===== src/rtl/freq_div_pkg.sv =====
// Shared types and helpers for freq_div_sched: FSM state encoding, default
// widths and the round-robin one-hot pick used by rr_arbiter.
package freq_div_pkg;

  localparam int DIV_W_DEF = 32;
  localparam int MAX_REQ   = 8;

  typedef enum logic [2:0] {
    S_IDLE,
    S_STOP,
    S_LOAD,
    S_RUN,
    S_DONE
  } fds_state_e;

  // First set bit of req scanning upward from ptr, wrapping at n.
  function automatic logic [MAX_REQ-1:0] rr_onehot(
    input logic [MAX_REQ-1:0] req,
    input logic [2:0]         ptr,
    input int unsigned        n
  );
    logic [MAX_REQ-1:0] gnt;
    logic [2:0]         idx;
    gnt = '0;
    for (int unsigned i = 0; i < MAX_REQ; i++) begin
      idx = 3'((32'(ptr) + i) % n);
      if (i < n && gnt == '0 && req[idx]) gnt[idx] = 1'b1;
    end
    return gnt;
  endfunction

  function automatic int unsigned onehot_idx(input logic [MAX_REQ-1:0] oh);
    int unsigned idx;
    idx = 0;
    for (int unsigned i = 0; i < MAX_REQ; i++)
      if (oh[i]) idx = i;
    return idx;
  endfunction

endpackage


===== src/rtl/rr_arbiter.sv =====
// Round-robin arbiter: combinational one-hot grant from the request vector,
// priority pointer moves past the winner whenever the grant is accepted.
module rr_arbiter
  import freq_div_pkg::*;
#(
  parameter int NUM_REQ = 4
)(
  input  logic                       Clk,
  input  logic                       Reset,
  input  logic [NUM_REQ-1:0]         req,
  input  logic                       accept,
  output logic [NUM_REQ-1:0]         grant,
  output logic [$clog2(NUM_REQ)-1:0] grant_idx,
  output logic                       any
);

  localparam int PTR_W = $clog2(NUM_REQ);

  logic [PTR_W-1:0]   ptr;
  logic [MAX_REQ-1:0] req_ext;

  always_comb begin
    req_ext              = '0;
    req_ext[NUM_REQ-1:0] = req;
  end

  assign any       = |req;
  assign grant_idx = PTR_W'(onehot_idx(rr_onehot(req_ext, 3'(ptr), NUM_REQ)));

  always_comb begin
    grant            = '0;
    grant[grant_idx] = any;
  end

  always_ff @(posedge Clk) begin
    if (Reset)
      ptr <= '0;
    else if (accept && any)
      ptr <= (grant_idx == PTR_W'(NUM_REQ - 1)) ? '0 : grant_idx + 1'b1;
  end

endmodule


===== src/rtl/freq_div_sched.sv =====
// Shares one frequency divider among NUM_REQ requesters: round-robin grant,
// then STOP -> LOAD -> RUN -> DONE on the divider's config/enable inputs.
// FDS_ZERO_CHECK_EN: reject divisor-0 winners with an Error pulse instead of clamping to 1.
module freq_div_sched
  import freq_div_pkg::*;
#(
  parameter int NUM_REQ = 4,
  parameter int DIV_W   = DIV_W_DEF
)(
  input  logic                     Clk,
  input  logic                     Reset,
  input  logic [NUM_REQ-1:0]       Req,
  input  logic [NUM_REQ*DIV_W-1:0] ReqDiv,
  input  logic [NUM_REQ*DIV_W-1:0] ReqCycles,
  output logic [NUM_REQ-1:0]       Grant,
  output logic [NUM_REQ-1:0]       Done,
  output logic                     Busy,
  output logic [DIV_W-1:0]         DivDin,
  output logic                     DivConfig,
  output logic                     DivEnable
`ifdef FDS_ZERO_CHECK_EN
  ,
  output logic                     Error
`endif
);

  localparam int PTR_W = $clog2(NUM_REQ);

  fds_state_e state, state_d;

  logic [NUM_REQ-1:0][DIV_W-1:0] div_arr, cyc_arr;
  logic [NUM_REQ-1:0]            arb_gnt;
  logic [PTR_W-1:0]              arb_idx;
  logic                          arb_any;
  logic [DIV_W-1:0]              win_div, win_cyc, div_q, cyc_q, cnt;
  logic                          go, reject, owner_req, run_last;

  logic [NUM_REQ-1:0] grant_d, done_d;
  logic [DIV_W-1:0]   din_d;
  logic               busy_d, cfg_d, en_d;

  assign div_arr = ReqDiv;
  assign cyc_arr = ReqCycles;
  assign win_div = div_arr[arb_idx];
  assign win_cyc = cyc_arr[arb_idx];

  rr_arbiter #(.NUM_REQ(NUM_REQ)) u_arb (
    .Clk       (Clk),
    .Reset     (Reset),
    .req       (Req),
    .accept    (state == S_IDLE),
    .grant     (arb_gnt),
    .grant_idx (arb_idx),
    .any       (arb_any)
  );

`ifdef FDS_ZERO_CHECK_EN
  assign reject = arb_any && (win_div == '0);
`else
  assign reject = 1'b0;
`endif

  assign go        = (state == S_IDLE) && arb_any && !reject;
  // Only the owner's Req matters once granted; others wait for IDLE.
  assign owner_req = |(Req & Grant);
  assign run_last  = (cnt == cyc_q - DIV_W'(1));

  always_ff @(posedge Clk) begin
    if (Reset) state <= S_IDLE;
    else       state <= state_d;
  end

  always_comb begin
    state_d = state;
    case (state)
      S_IDLE: if (go) state_d = S_STOP;
      S_STOP: state_d = S_LOAD;
      S_LOAD: state_d = (cyc_q == '0) ? S_DONE : S_RUN;
      S_RUN:  if (!owner_req || run_last) state_d = S_DONE;
      S_DONE: state_d = S_IDLE;
      default: state_d = S_IDLE;
    endcase
  end

  // Outputs are registered from the next state so nothing reaches them combinationally.
  always_comb begin
    grant_d = Grant;
    if (state == S_IDLE)        grant_d = go ? arb_gnt : '0;
    else if (state_d == S_IDLE) grant_d = '0;
    done_d = '0;
    if (state_d == S_DONE) done_d = Grant;
    else if (reject)       done_d = arb_gnt;
    busy_d = (state_d != S_IDLE);
    cfg_d  = (state_d == S_LOAD);
    en_d   = (state_d == S_RUN);
    din_d  = (state_d == S_LOAD) ? div_q : DivDin;
  end

  always_ff @(posedge Clk) begin
    if (Reset) begin
      Grant     <= '0;
      Done      <= '0;
      Busy      <= 1'b0;
      DivDin    <= '0;
      DivConfig <= 1'b0;
      DivEnable <= 1'b0;
    end else begin
      Grant     <= grant_d;
      Done      <= done_d;
      Busy      <= busy_d;
      DivDin    <= din_d;
      DivConfig <= cfg_d;
      DivEnable <= en_d;
    end
  end

`ifdef FDS_ZERO_CHECK_EN
  always_ff @(posedge Clk) begin
    if (Reset) Error <= 1'b0;
    else       Error <= reject;
  end
`endif

  always_ff @(posedge Clk) begin
    if (Reset) begin
      div_q <= '0;
      cyc_q <= '0;
      cnt   <= '0;
    end else begin
      if (go) begin
        div_q <= (win_div == '0) ? DIV_W'(1) : win_div;
        cyc_q <= win_cyc;
      end
      cnt <= (state == S_RUN) ? cnt + DIV_W'(1) : '0;
    end
  end

endmodule


===== config.mk =====
export PLATFORM = asap7
export DESIGN_NAME = freq_div_sched
export DESIGN_NICKNAME = d
export VERILOG_FILES = /design/src/rtl/freq_div_pkg.sv /design/src/rtl/rr_arbiter.sv /design/src/rtl/freq_div_sched.sv
export SDC_FILE = /design/constraint.sdc
export NUM_CORES = 1
export LEC_CHECK = 0
export ABC_AREA = 0
export BUFFER_PORTS_ARGS = -buffer_cell BUFx4_ASAP7_75t_R
export CORE_MARGIN = 2
export CORE_UTILIZATION = 54
export CORNER = TC
export DETAILED_ROUTE_END_ITERATION = 10
export PLACE_DENSITY = 0.79
export SYNTH_ARGS = -nofsm -noshare
export SYNTH_HDL_FRONTEND = slang
export SYNTH_SLANG_ARGS = --single-unit

===== constraint.sdc =====
# times in ps, capacitances in fF
create_clock -name Clk -period 670 [get_ports Clk]
set_clock_uncertainty 5 [all_clocks]
set_input_delay 201 -clock Clk [delete_from_list [all_inputs] [get_ports Clk]]
set_output_delay 201 -clock Clk [all_outputs]
set_load 2 [all_outputs]

==> qor.txt, run 1 <==
Core Footprint: 247 µm²
Height of the die: 19.8 µm
Share of synthesized registers carrying an async set or reset: 0
WP data required: 735 ps
Std-Cell Rows: 58
Worst Max-Slew Pin Slew: 268 ps
Top area cells in the synthesized netlist: DFFHQNx1 31%, OA211x2 8.4%, NAND2x1 7.9%
Max rail drop VDD: 3.82 mV
Prevailing post-synth register cell: DFFHQNx1
Die X-Extent: 19.8 µm
Setup repair after global routing missed its margin: false
Routed wire length: 3.78 mm
Most used standard cell by instance count after synthesis: DFFHQNx1
CTS Hold Buffers Added: 0
Hold Crit Endpoint: div_q[0]
Share of Yosys cell area claimed by the top area cell type: 0.310
Count of antenna-violating nets left after detailed routing: 0
Synth warnings: 1
Tot Pwr: 0.00172 W
HP Start: div_q[0]
Detailed-routing iteration count for the pre-antenna-repair pass: 4
CP endpoint kind: register
Remaining Overflow, GRT: 0
Total Negative Setup Slacks: 0 ps
Outcome: complete, no violations
Post-layout min period: 534 ps
Routability Congestion: 0.608
Leakage power summed over all cells: 155 nW
End of the worst register-to-register path: cnt[31]
Sequential cell area fraction in the yosys report: 0.310
Clock tree root buffer cell: BUFx4
Vias per Instance: 7.71
Via count of the first global-routing pass: 10500
Count of buffers inserted at the top-level ports: 304
TritonCTS clock tree: done
Routed via count: 11500
NumNets Final: 1620
Synthesized area divided by synthesized cell count: 0.122 µm²
Count of buffers added by post-CTS timing repair for setup: 0
Pwr Density: 10100 nW/µm²
Clock H-tree levels: 4
Worst Reg-to-Reg Cells: 9
Worst Path Arrival: 599 ps
Synth-to-layout area growth: 26.5%
Total GRT Usage: 0.113
Ports: 305
Commonest cells in the netlist: 144 x DFFHQNx1, 123 x NAND2x1, 107 x AND2x2, 98 x OA211x2, 89 x BUFx2
Post-synth net total: 1369
Cell count after synthesis: 1107
Count of endpoints failing setup in the final report: 0
Clock buffers created by TritonCTS: 17
Worst-case headroom to the max-slew limit: 0.164
Synthesized flop and latch total: 144
First-pass GRT wire length: 5.68 mm
Class of the most critical hold timing path: register to register
Die Area: 393 µm²
Initial drt markers: 342
ANT cells: 0
Post-CTS resize count: 0
Type of origin of the critical path: register
Detail Placement HPWL: 2.98 mm
MaxCap Viol Count: 0
Skew-Pair Late Insertion Delay: 87 ps
Finished Core Util: 0.693
Fraction of layout instances using a drive strength above 1: 0.503
Netlist area before placement: 135 µm²
Effective utilization at floorplan: 0.548
Clock tree sinks: 144
Total DRC errors in the routed layout: 0
WL/cell: 2.54 µm
CP Max Fanout: 8
Synth area leader: DFFHQNx1
Distinct cell type count of the synthesized netlist: 35
Clock-pin slew of the registers on the worst-case setup and hold paths: 18 ps
Slew Viols, Final: 0
Hold violation count in the final report: 0
Largest net degree at the start of global routing: 89
Cell depth of the worst min-delay path: 1
Max Clock Freq: 1870 MHz
R2R Setup Slk: 136 ps
Bufs on Longest Clock Path: 2
Origin of the critical flop-to-flop path: cnt[1]
Final worst path period share: 0.797
Critical Setup Path Class: register to register
==> flip-flops by register name, indices dropped and copies added (netlist names), 2 cells and up <==
register / cells
div_q: 32
state: 3
DivDin: 32
cnt: 32
Done: 4
u_arb.ptr: 2
cyc_q: 32
Grant: 4
==> stage by stage <==
stage	setup slack, ps	hold slack [ps]	std cells	cell area, µm²
after floorplan	80.8	56.6	1107	135
after global placement	79.8	62.3	1455	165
after detailed placement	76.2	62.1	1455	165
after CTS	142	62.1	1487	171
after global routing	126	64.6	1487	171
final	136	61.8	1487	171
==> logic make-up after synthesis <==
group | share of synthesized area
buf+inv | 0.0705
simple gates | 0.310
flops | 0.310
xor+xnor | 0.0521
compound gates | 0.257
==> placed cells by master (no fill, tap or decap), types with 3 or more instances in the layout <==
cell / count
AND2x2: 107
AND3x1: 83
AND4x1: 33
AND5x1: 11
AO21x1: 76
AO221x1: 12
AO22x1: 5
AOI211x1: 4
AOI21x1: 7
BUFx10: 16
BUFx3: 17
BUFx4: 305
DFFHQNx1: 144
INVx1: 67
INVx5: 4
INVx6: 3
NAND2x1: 123
NAND3x1: 5
NOR2x1: 8
OA211x2: 98
OA21x2: 42
OA222x2: 17
OA22x2: 10
OAI21x1: 15
OAI22x1: 4
OR2x2: 13
OR3x1: 57
OR4x1: 12
OR5x1: 7
XNOR2x2: 25
XOR2x2: 19
==> critical path, stage by stage, from the launching register on <==
cell and delay (ps):
DFFHQNx1 73, OR5x1 67, OR5x1 82, OR4x1 59
OR3x1 44, OR3x1 44, OR2x2 36, OR4x1 45
XOR2x2 36, AND2x2 19
==> layout make-up <==
| type | count | area, µm² |
|---|---|---|
| well taps | 116 | 3.38 |
| inverters | 68 | 2.99 |
| flip-flops and latches | 144 | 42.0 |
| clock buffers | 20 | 4.36 |
| multi-input cells | 805 | 83.8 |
| repair buffers | 322 | 32.7 |
| fillers | 1355 | 75.7 |
| clock inverters | 12 | 1.97 |
==> how the worst max path moves through the flow <==
stage / depth (start not counted) / slack, ps / endpoint / startpoint
5_1_grt: 9 / 126 / cnt[31] / cnt[1]
4_1_cts: 9 / 142 / cnt[31] / cnt[1]
6_report: 9 / 136 / cnt[31] / cnt[1]
3_3_place_gp: 11 / 80 / div_q[0] / Req[0]
3_5_place_dp: 11 / 76 / div_q[0] / Req[0]
2_1_floorplan: 12 / 81 / div_q[0] / Req[0]
==> layer usage <==
metal / global-route usage / wire, µm / vias to the layer above
M1: - / - / 4476
M2: 0.242 / 1350 / 5929
M3: 0.207 / 1650 / 869
M4: 0.0573 / 517 / 198
M5: 0.0523 / 265 / 0
M6: 0 / 0 / 0
M7: 0 / 0 / -
==> where the power goes <==
| part | switching (W) | internal, W | total (W) |
|---|---|---|---|
| sequential | 0.0000974 | 0.000427 | 0.000524 |
| clock | 0.000120 | 0.000149 | 0.000269 |
| combinational | 0.000427 | 0.000502 | 0.000929 |
| total | 0.000645 | 0.00108 | 0.00172 |
Note: power is estimated with default switching activity, not from simulation.
==> run 2: changes to the inputs <==
Settings changed: ABC_AREA 0 to 1, CORE_UTILIZATION 54 to 50, PLACE_DENSITY 0.79 to 0.75.
Clock period 670 ps to 430 ps, I/O delays scaled along.
==> qor.txt, run 2 <==
Post-Route Hold Slack: 47.6 ps (was 61.8 ps)
Largest net degree at the start of global routing: 73 (was 89)
Synth area leader: DFFHQNx1 (unchanged)
Total DRC errors in the routed layout: 0 (unchanged)
Critical Setup Path Class: register to register (unchanged)
Hold violation count in the final report: 0 (unchanged)
Filler cells: 1657 (was 1355)
Fraction of layout instances using a drive strength above 1: 0.440 (was 0.503)
Count of endpoints failing setup in the final report: 69 (was 0)
Most used standard cell by instance count after synthesis: INVx1 (was DFFHQNx1)
Prevailing post-synth register cell: DFFHQNx1 (unchanged)
Bufs on Longest Clock Path: 2 (unchanged)
Skew-Pair Late Insertion Delay: 86 ps (was 87 ps)
Synthesized flop and latch total: 144 (unchanged)
Detail Placement HPWL: 3.62 mm (was 2.98 mm)
Remaining Overflow, GRT: 0 (unchanged)
CP Max Fanout: 40 (was 8)
Destination of the critical timing path: div_q[0] (was cnt[31])
Crit path largest cell delay: 56 ps (was 82 ps)
Effective utilization at floorplan: 0.508 (was 0.548)
Initial drt markers: 226 (was 342)
Total GRT Usage: 0.110 (was 0.113)
Die X-Extent: 21.5 µm (was 19.8 µm)
Netlist area before placement: 153 µm² (was 135 µm²)
Clock tree root buffer cell: BUFx4 (unchanged)
Via count of the first global-routing pass: 12100 (was 10500)
Final worst path period share: 1.16 (was 0.797)
Max Clock Freq: 2000 MHz (was 1870 MHz)
Clock H-tree levels: 4 (unchanged)
Routability Congestion: 0.600 (was 0.608)
Die Area: 462 µm² (was 393 µm²)
Distinct cell type count of the synthesized netlist: 34 (was 35)
Post-synth net total: 1614 (was 1369)
Ports: 305 (unchanged)
Share of Yosys cell area claimed by the top area cell type: 0.274 (was 0.310)
Synth-to-layout area growth: 30.0% (was 26.5%)
CP max-delay cell: DFFHQNx1 (was OR5x1)
CTS Hold Buffers Added: 0 (unchanged)
Synth warnings: 1 (unchanged)
Critical-path cell list: BUFx6f -> BUFx3 -> NOR2x1 -> OAI21x1 -> INVx2 -> OAI21x1 -> OAI21x1 -> NOR2x1 -> NAND2x1 -> NOR2x2 -> AOI21x1 -> NAND2x1 -> BUFx10 -> AND2x2 -> OAI21x1 -> NAND2x1 -> NOR2x1 -> NAND2x1 -> NOR2x1 -> NAND2x1 -> AOI21x1 (was OR5x1 -> OR5x1 -> OR4x1 -> OR3x1 -> OR3x1 -> OR2x2 -> OR4x1 -> XOR2x2 -> AND2x2)
End of the worst register-to-register path: div_q[0] (was cnt[31])
Clock buffers created by TritonCTS: 17 (unchanged)
Origin of the critical flop-to-flop path: u_arb.ptr[0] (was cnt[1])
Synthesized area divided by synthesized cell count: 0.113 µm² (was 0.122 µm²)
Routed via count: 12800 (was 11500)
Top library cells by usage in the layout, fill and taps aside: 305 x BUFx4, 204 x INVx1, 144 x DFFHQNx1, 120 x AOI21x1, 119 x AO21x1 (was 305 x BUFx4, 144 x DFFHQNx1, 123 x NAND2x1, 107 x AND2x2, 98 x OA211x2)
MaxCap Viol Count: 0 (unchanged)
Count of buffers inserted at the top-level ports: 304 (unchanged)
Setup repair after global routing missed its margin: true (was false)
Cell count after synthesis: 1352 (was 1107)
Slew Viols, Final: 0 (unchanged)
ANT cells: 0 (unchanged)
Share of synthesized registers carrying an async set or reset: 0 (unchanged)
Routed wire length: 4.27 mm (was 3.78 mm)
Final worst setup slack: -69.5 ps (was 136 ps)
Type of origin of the critical path: register (unchanged)
Vias per Instance: 6.93 (was 7.71)
Post-DP Area: 193 µm² (was 165 µm²)
Worst setup startpoint: u_arb.ptr[0] (was cnt[1])
Most frequent cell on the critical path: NAND2x1
Worst Path Arrival: 571 ps (was 599 ps)
TritonCTS clock tree: done (unchanged)
Worst-case headroom to the max-slew limit: 0.379 (was 0.164)
Commonest cells in the netlist: 209 x INVx1, 144 x DFFHQNx1, 120 x AOI21x1, 119 x AO21x1, 107 x OAI21x1 (was 144 x DFFHQNx1, 123 x NAND2x1, 107 x AND2x2, 98 x OA211x2, 89 x BUFx2)
Clock-pin slew of the registers on the worst-case setup and hold paths: 17 ps (was 18 ps)
Cell area after layout: 199 µm² (was 171 µm²)
NumNets Final: 1967 (was 1620)
Class of the most critical hold timing path: register to register (unchanged)
Top area cells in the synthesized netlist: DFFHQNx1 27%, AOI21x1 9.1%, OAI21x1 8.1% (was DFFHQNx1 31%, OA211x2 8.4%, NAND2x1 7.9%)
Most common cell after layout, fill and taps aside: BUFx4 (unchanged)
Outcome: finished with violations (was complete, no violations)
Violations in the final reports: setup timing
R2R Setup Slk: -69 ps (was 136 ps)
Worst Reg-to-Reg Cells: 21 (was 9)
CP endpoint kind: register (unchanged)
Clock tree sinks: 144 (unchanged)
Core Footprint: 301 µm² (was 247 µm²)
Worst Max-Slew Pin Slew: 199 ps (was 268 ps)
Height of the die: 21.5 µm (was 19.8 µm)
Placed Cells: 1813 (was 1455)
WL/cell: 2.31 µm (was 2.54 µm)
Std-Cell Rows: 64 (was 58)
Detailed-routing iteration count for the pre-antenna-repair pass: 4 (unchanged)
Post-layout min period: 499 ps (was 534 ps)
Count of antenna-violating nets left after detailed routing: 0 (unchanged)
Sequential cell area fraction in the yosys report: 0.274 (was 0.310)
First-pass GRT wire length: 6.47 mm (was 5.68 mm)
Final instance count without filler cells: 1846 (was 1487)
WP data required: 502 ps (was 735 ps)
==> run 2: cell count changes in the layout (fill, tap and decap cells not counted), moves of 37 or more <==
| cell | delta |
|---|---|
| AND3x1 | -37 |
| AO21x1 | +43 |
| AOI21x1 | +113 |
| BUFx3 | +71 |
| INVx1 | +137 |
| NOR2x1 | +77 |
| OA21x2 | +47 |
| OAI21x1 | +92 |
| OR3x1 | -46 |
==> run 2: worst min-delay path by stage <==
stage,startpoint,end,slack [ps],cells past startpoint
2_1_floorplan,DivDin[0],DivDin[0],46,1
3_3_place_gp,DivDin[14],DivDin[14],48,1
3_5_place_dp,DivDin[18],DivDin[18],48,1
4_1_cts,DivDin[18],DivDin[18],48,1
5_1_grt,DivDin[6],DivDin[6],49,1
6_report,DivDin[2],DivDin[2],48,1
==> run 2: routing by layer <==
layer / global-route usage / part of all wire / vias to the layer above / routed length (µm)
M7: 0 / 0 / - / 0
M2: 0.240 / 0.37 / 6635 / 1570
M4: 0.0610 / 0.13 / 228 / 573
M1: - / - / 5155 / -
M3: 0.194 / 0.42 / 781 / 1780
M5: 0.0504 / 0.081 / 0 / 344
M6: 0 / 0 / 0 / 0
==> run 2: repair_timing <==
action	in CTS	in global routing
setup endpoints to repair	69	79
resized for setup	3	7
setup buffers	1	0
cloned	0	0
pin swaps	5	7
==> run 2: stage by stage <==
| step | setup WS [ps] | utilization | TNS [ps] |
|---|---|---|---|
| 6_report | -69.5 | 0.660 | -3097 |
| 5_1_grt | -83.3 | 0.660 | -4059 |
| 4_1_cts | -60.0 | 0.659 | -2505 |
| 3_5_place_dp | -124 | 0.641 | -6839 |
| 3_3_place_gp | -119 | 0.641 | -6506 |
| 2_1_floorplan | -71.3 | - | -3229 |
==> run 2: cells by family after synthesis <==
group	share of synthesized area
compound gates	0.356
simple gates	0.216
buf+inv	0.111
flops	0.274
xor+xnor	0.0430
==> run 2: area by class of cell <==
cell class                      instances  area (µm²)  share of cell area
Clock buffer                           23        4.26              0.0214
Sequential cell                       144        42.0               0.211
Clock inverter                          9        1.08             0.00542
Timing Repair Buffer                  422        43.5               0.219
Inverter                              215        9.62              0.0484
Tap cell                              128        3.73              0.0188
Multi-Input combinational cell        905        94.8               0.476
==> run 2: critical path, delay by kind of cell, from the launching register on <==
family | cells | cell delay [ps]
AOI/OAI and AO/OA | 6 | 113
DFF | 1 | 56
buffers and inverters | 4 | 97
and+or+nand+nor | 11 | 199
Power of run 2 is left out: the tool's default activity adds up to more than one toggle a clock period on the data nets, which glitch-free logic cannot reach.
==> run 3: changes to the inputs <==
Settings changed: CORE_ASPECT_RATIO set to 2.
==> qor.txt, run 3 (same netlist as run 2, synthesis figures left out) <==
Total Negative Setup Slacks: -4424 ps (was -3097 ps)
Post-DP Area: 195 µm² (was 193 µm²)
Routed via count: 13100 (was 12800)
NumNets Final: 2022 (was 1967)
Vias per Instance: 6.72 (was 6.93)
Total DRC errors in the routed layout: 0 (unchanged)
R2R Setup Slk: -99 ps (was -69 ps)
Skew-Pair Late Insertion Delay: 82 ps (was 86 ps)
Post-layout min period: 529 ps (was 499 ps)
MaxCap Viol Count: 0 (unchanged)
Clock tree root buffer cell: BUFx8 (was BUFx4)
Top library cells by usage in the layout, fill and taps aside: 304 x BUFx4, 195 x INVx1, 144 x DFFHQNx1, 120 x AOI21x1, 119 x AO21x1 (was 305 x BUFx4, 204 x INVx1, 144 x DFFHQNx1, 120 x AOI21x1, 119 x AO21x1)
Setup repair after global routing missed its margin: true (unchanged)
Fraction of layout instances using a drive strength above 1: 0.465 (was 0.440)
Worst setup startpoint: u_arb.ptr[0] (unchanged)
Remaining Overflow, GRT: 0 (unchanged)
HP Start: Grant[2] (was DivDin[2])
Total GRT Usage: 0.116 (was 0.110)
Std-Cell Rows: 91 (was 64)
Bufs on Longest Clock Path: 2 (unchanged)
Worst Max-Slew Pin Slew: 159 ps (was 199 ps)
Count of buffers inserted at the top-level ports: 304 (unchanged)
Outcome: finished with violations (unchanged)
Via count of the first global-routing pass: 12600 (was 12100)
Clock buffers created by TritonCTS: 17 (unchanged)
Largest net degree at the start of global routing: 73 (unchanged)
Slew Viols, Final: 0 (unchanged)
Worst Path Arrival: 593 ps (was 571 ps)
WP data required: 494 ps (was 502 ps)
Critical Setup Path Class: register to register (unchanged)
Hold violation count in the final report: 0 (unchanged)
Ports: 305 (unchanged)
Detail Placement HPWL: 3.78 mm (was 3.62 mm)
Clock tree sinks: 144 (unchanged)
CTS Hold Buffers Added: 0 (unchanged)
Die X-Extent: 16.4 µm (was 21.5 µm)
Class of the most critical hold timing path: register to register (unchanged)
Violations in the final reports: setup timing (unchanged)
Detailed-routing iteration count for the pre-antenna-repair pass: 4 (unchanged)
TritonCTS clock tree: done (unchanged)
Cell area after layout: 213 µm² (was 199 µm²)
Max Clock Freq: 1890 MHz (was 2000 MHz)
Final worst setup slack: -99.2 ps (was -69.5 ps)
Synth-to-layout area growth: 39.3% (was 30.0%)
Count of antenna-violating nets left after detailed routing: 0 (unchanged)
Worst-case headroom to the max-slew limit: 0.502 (was 0.379)
Die Area: 471 µm² (was 462 µm²)
Clock-pin slew of the registers on the worst-case setup and hold paths: 13 ps (was 17 ps)
Final worst path period share: 1.23 (was 1.16)
Count of endpoints failing setup in the final report: 68 (was 69)
Clock H-tree levels: 4 (unchanged)
WL/cell: 2.37 µm (was 2.31 µm)
Core Footprint: 303 µm² (was 301 µm²)
Height of the die: 28.8 µm (was 21.5 µm)
Most common cell after layout, fill and taps aside: BUFx4 (unchanged)
First-pass GRT wire length: 6.80 mm (was 6.47 mm)
Filler cells: 1544 (was 1657)
Origin of the critical flop-to-flop path: u_arb.ptr[0] (unchanged)
CP endpoint kind: register (unchanged)
Routability Congestion: 0.594 (was 0.600)
Type of origin of the critical path: register (unchanged)
ANT cells: 0 (unchanged)
Routed wire length: 4.63 mm (was 4.27 mm)
Effective utilization at floorplan: 0.506 (was 0.508)
Initial drt markers: 223 (was 226)
CP Max Fanout: 8 (was 40)
[run 3: area by class of cell]
type                       instances  area (µm²)  share of cell area
clock buffer                      21        6.18              0.0290
clock inverter                    11        1.34             0.00629
inverter                         215        9.87              0.0463
multi-input combinational        905        95.8               0.449
sequential                       144        42.0               0.197
tap                              182        5.31              0.0249
timing repair buffer             477        52.8               0.247
[run 3: layer usage]
| metal | routed length, µm | track usage | up-vias |
|---|---|---|---|
| M2 | 1380 | 0.197 | 6936 |
| M3 | 2360 | 0.252 | 760 |
| M4 | 625 | 0.0702 | 167 |
| M6 | 0 | 0 | 2 |
| M5 | 258 | 0.0449 | 4 |
| M1 | - | - | 5264 |
| M7 | 2 | 0 | - |
[run 3: path summary, 6_finish.rpt]
| kind | endpoint | cells past startpoint |
|---|---|---|
| worst max register to register | div_q[0] | 22 |
| worst min-delay path | Done[2] | 1 |
| worst min register to register | Done[2] | 1 |
| worst max-delay path | div_q[0] | 22 |
[run 3: repair_timing]
action / CTS / global route
setup endpoints to repair: 74 / 81
setup buffers: 20 / 20
gates cloned: 10 / 3
pin swaps: 35 / 50
resized for setup: 74 / 56
[run 3: critical path, stage by stage, from the launching register on]
cell and delay [ps]:
DFFHQNx1 59, BUFx6f 28, BUFx12f 22, NAND2x2 11, AOI21x1 11, NOR2x1 23, OAI21x1 30, AOI21x1 21
NOR2x1 17, NAND2x1 22, NOR2x2 17, AOI21x1 37, BUFx6f 34, BUFx12f 22, AOI21x1 12, OAI21x1 17
OAI21x1 20, NAND2x1 19, NOR2x1 16, NAND2x1 21, NOR2x1 16, NAND2x1 14, AOI21x1 10
[run 3: metrics by stage]
step,util,instances,hold slack (ps),setup slack [ps]
finish,0.705,1955,47.2,-99.2
global route,0.705,1955,49.7,-119
CTS,0.690,1935,48.0,-94.9
detailed placement,0.646,1876,48.2,-157
global placement,0.646,1876,47.6,-150
floorplan,-,1352,46.4,-71.3
Power of run 3 is left out for the same reason.
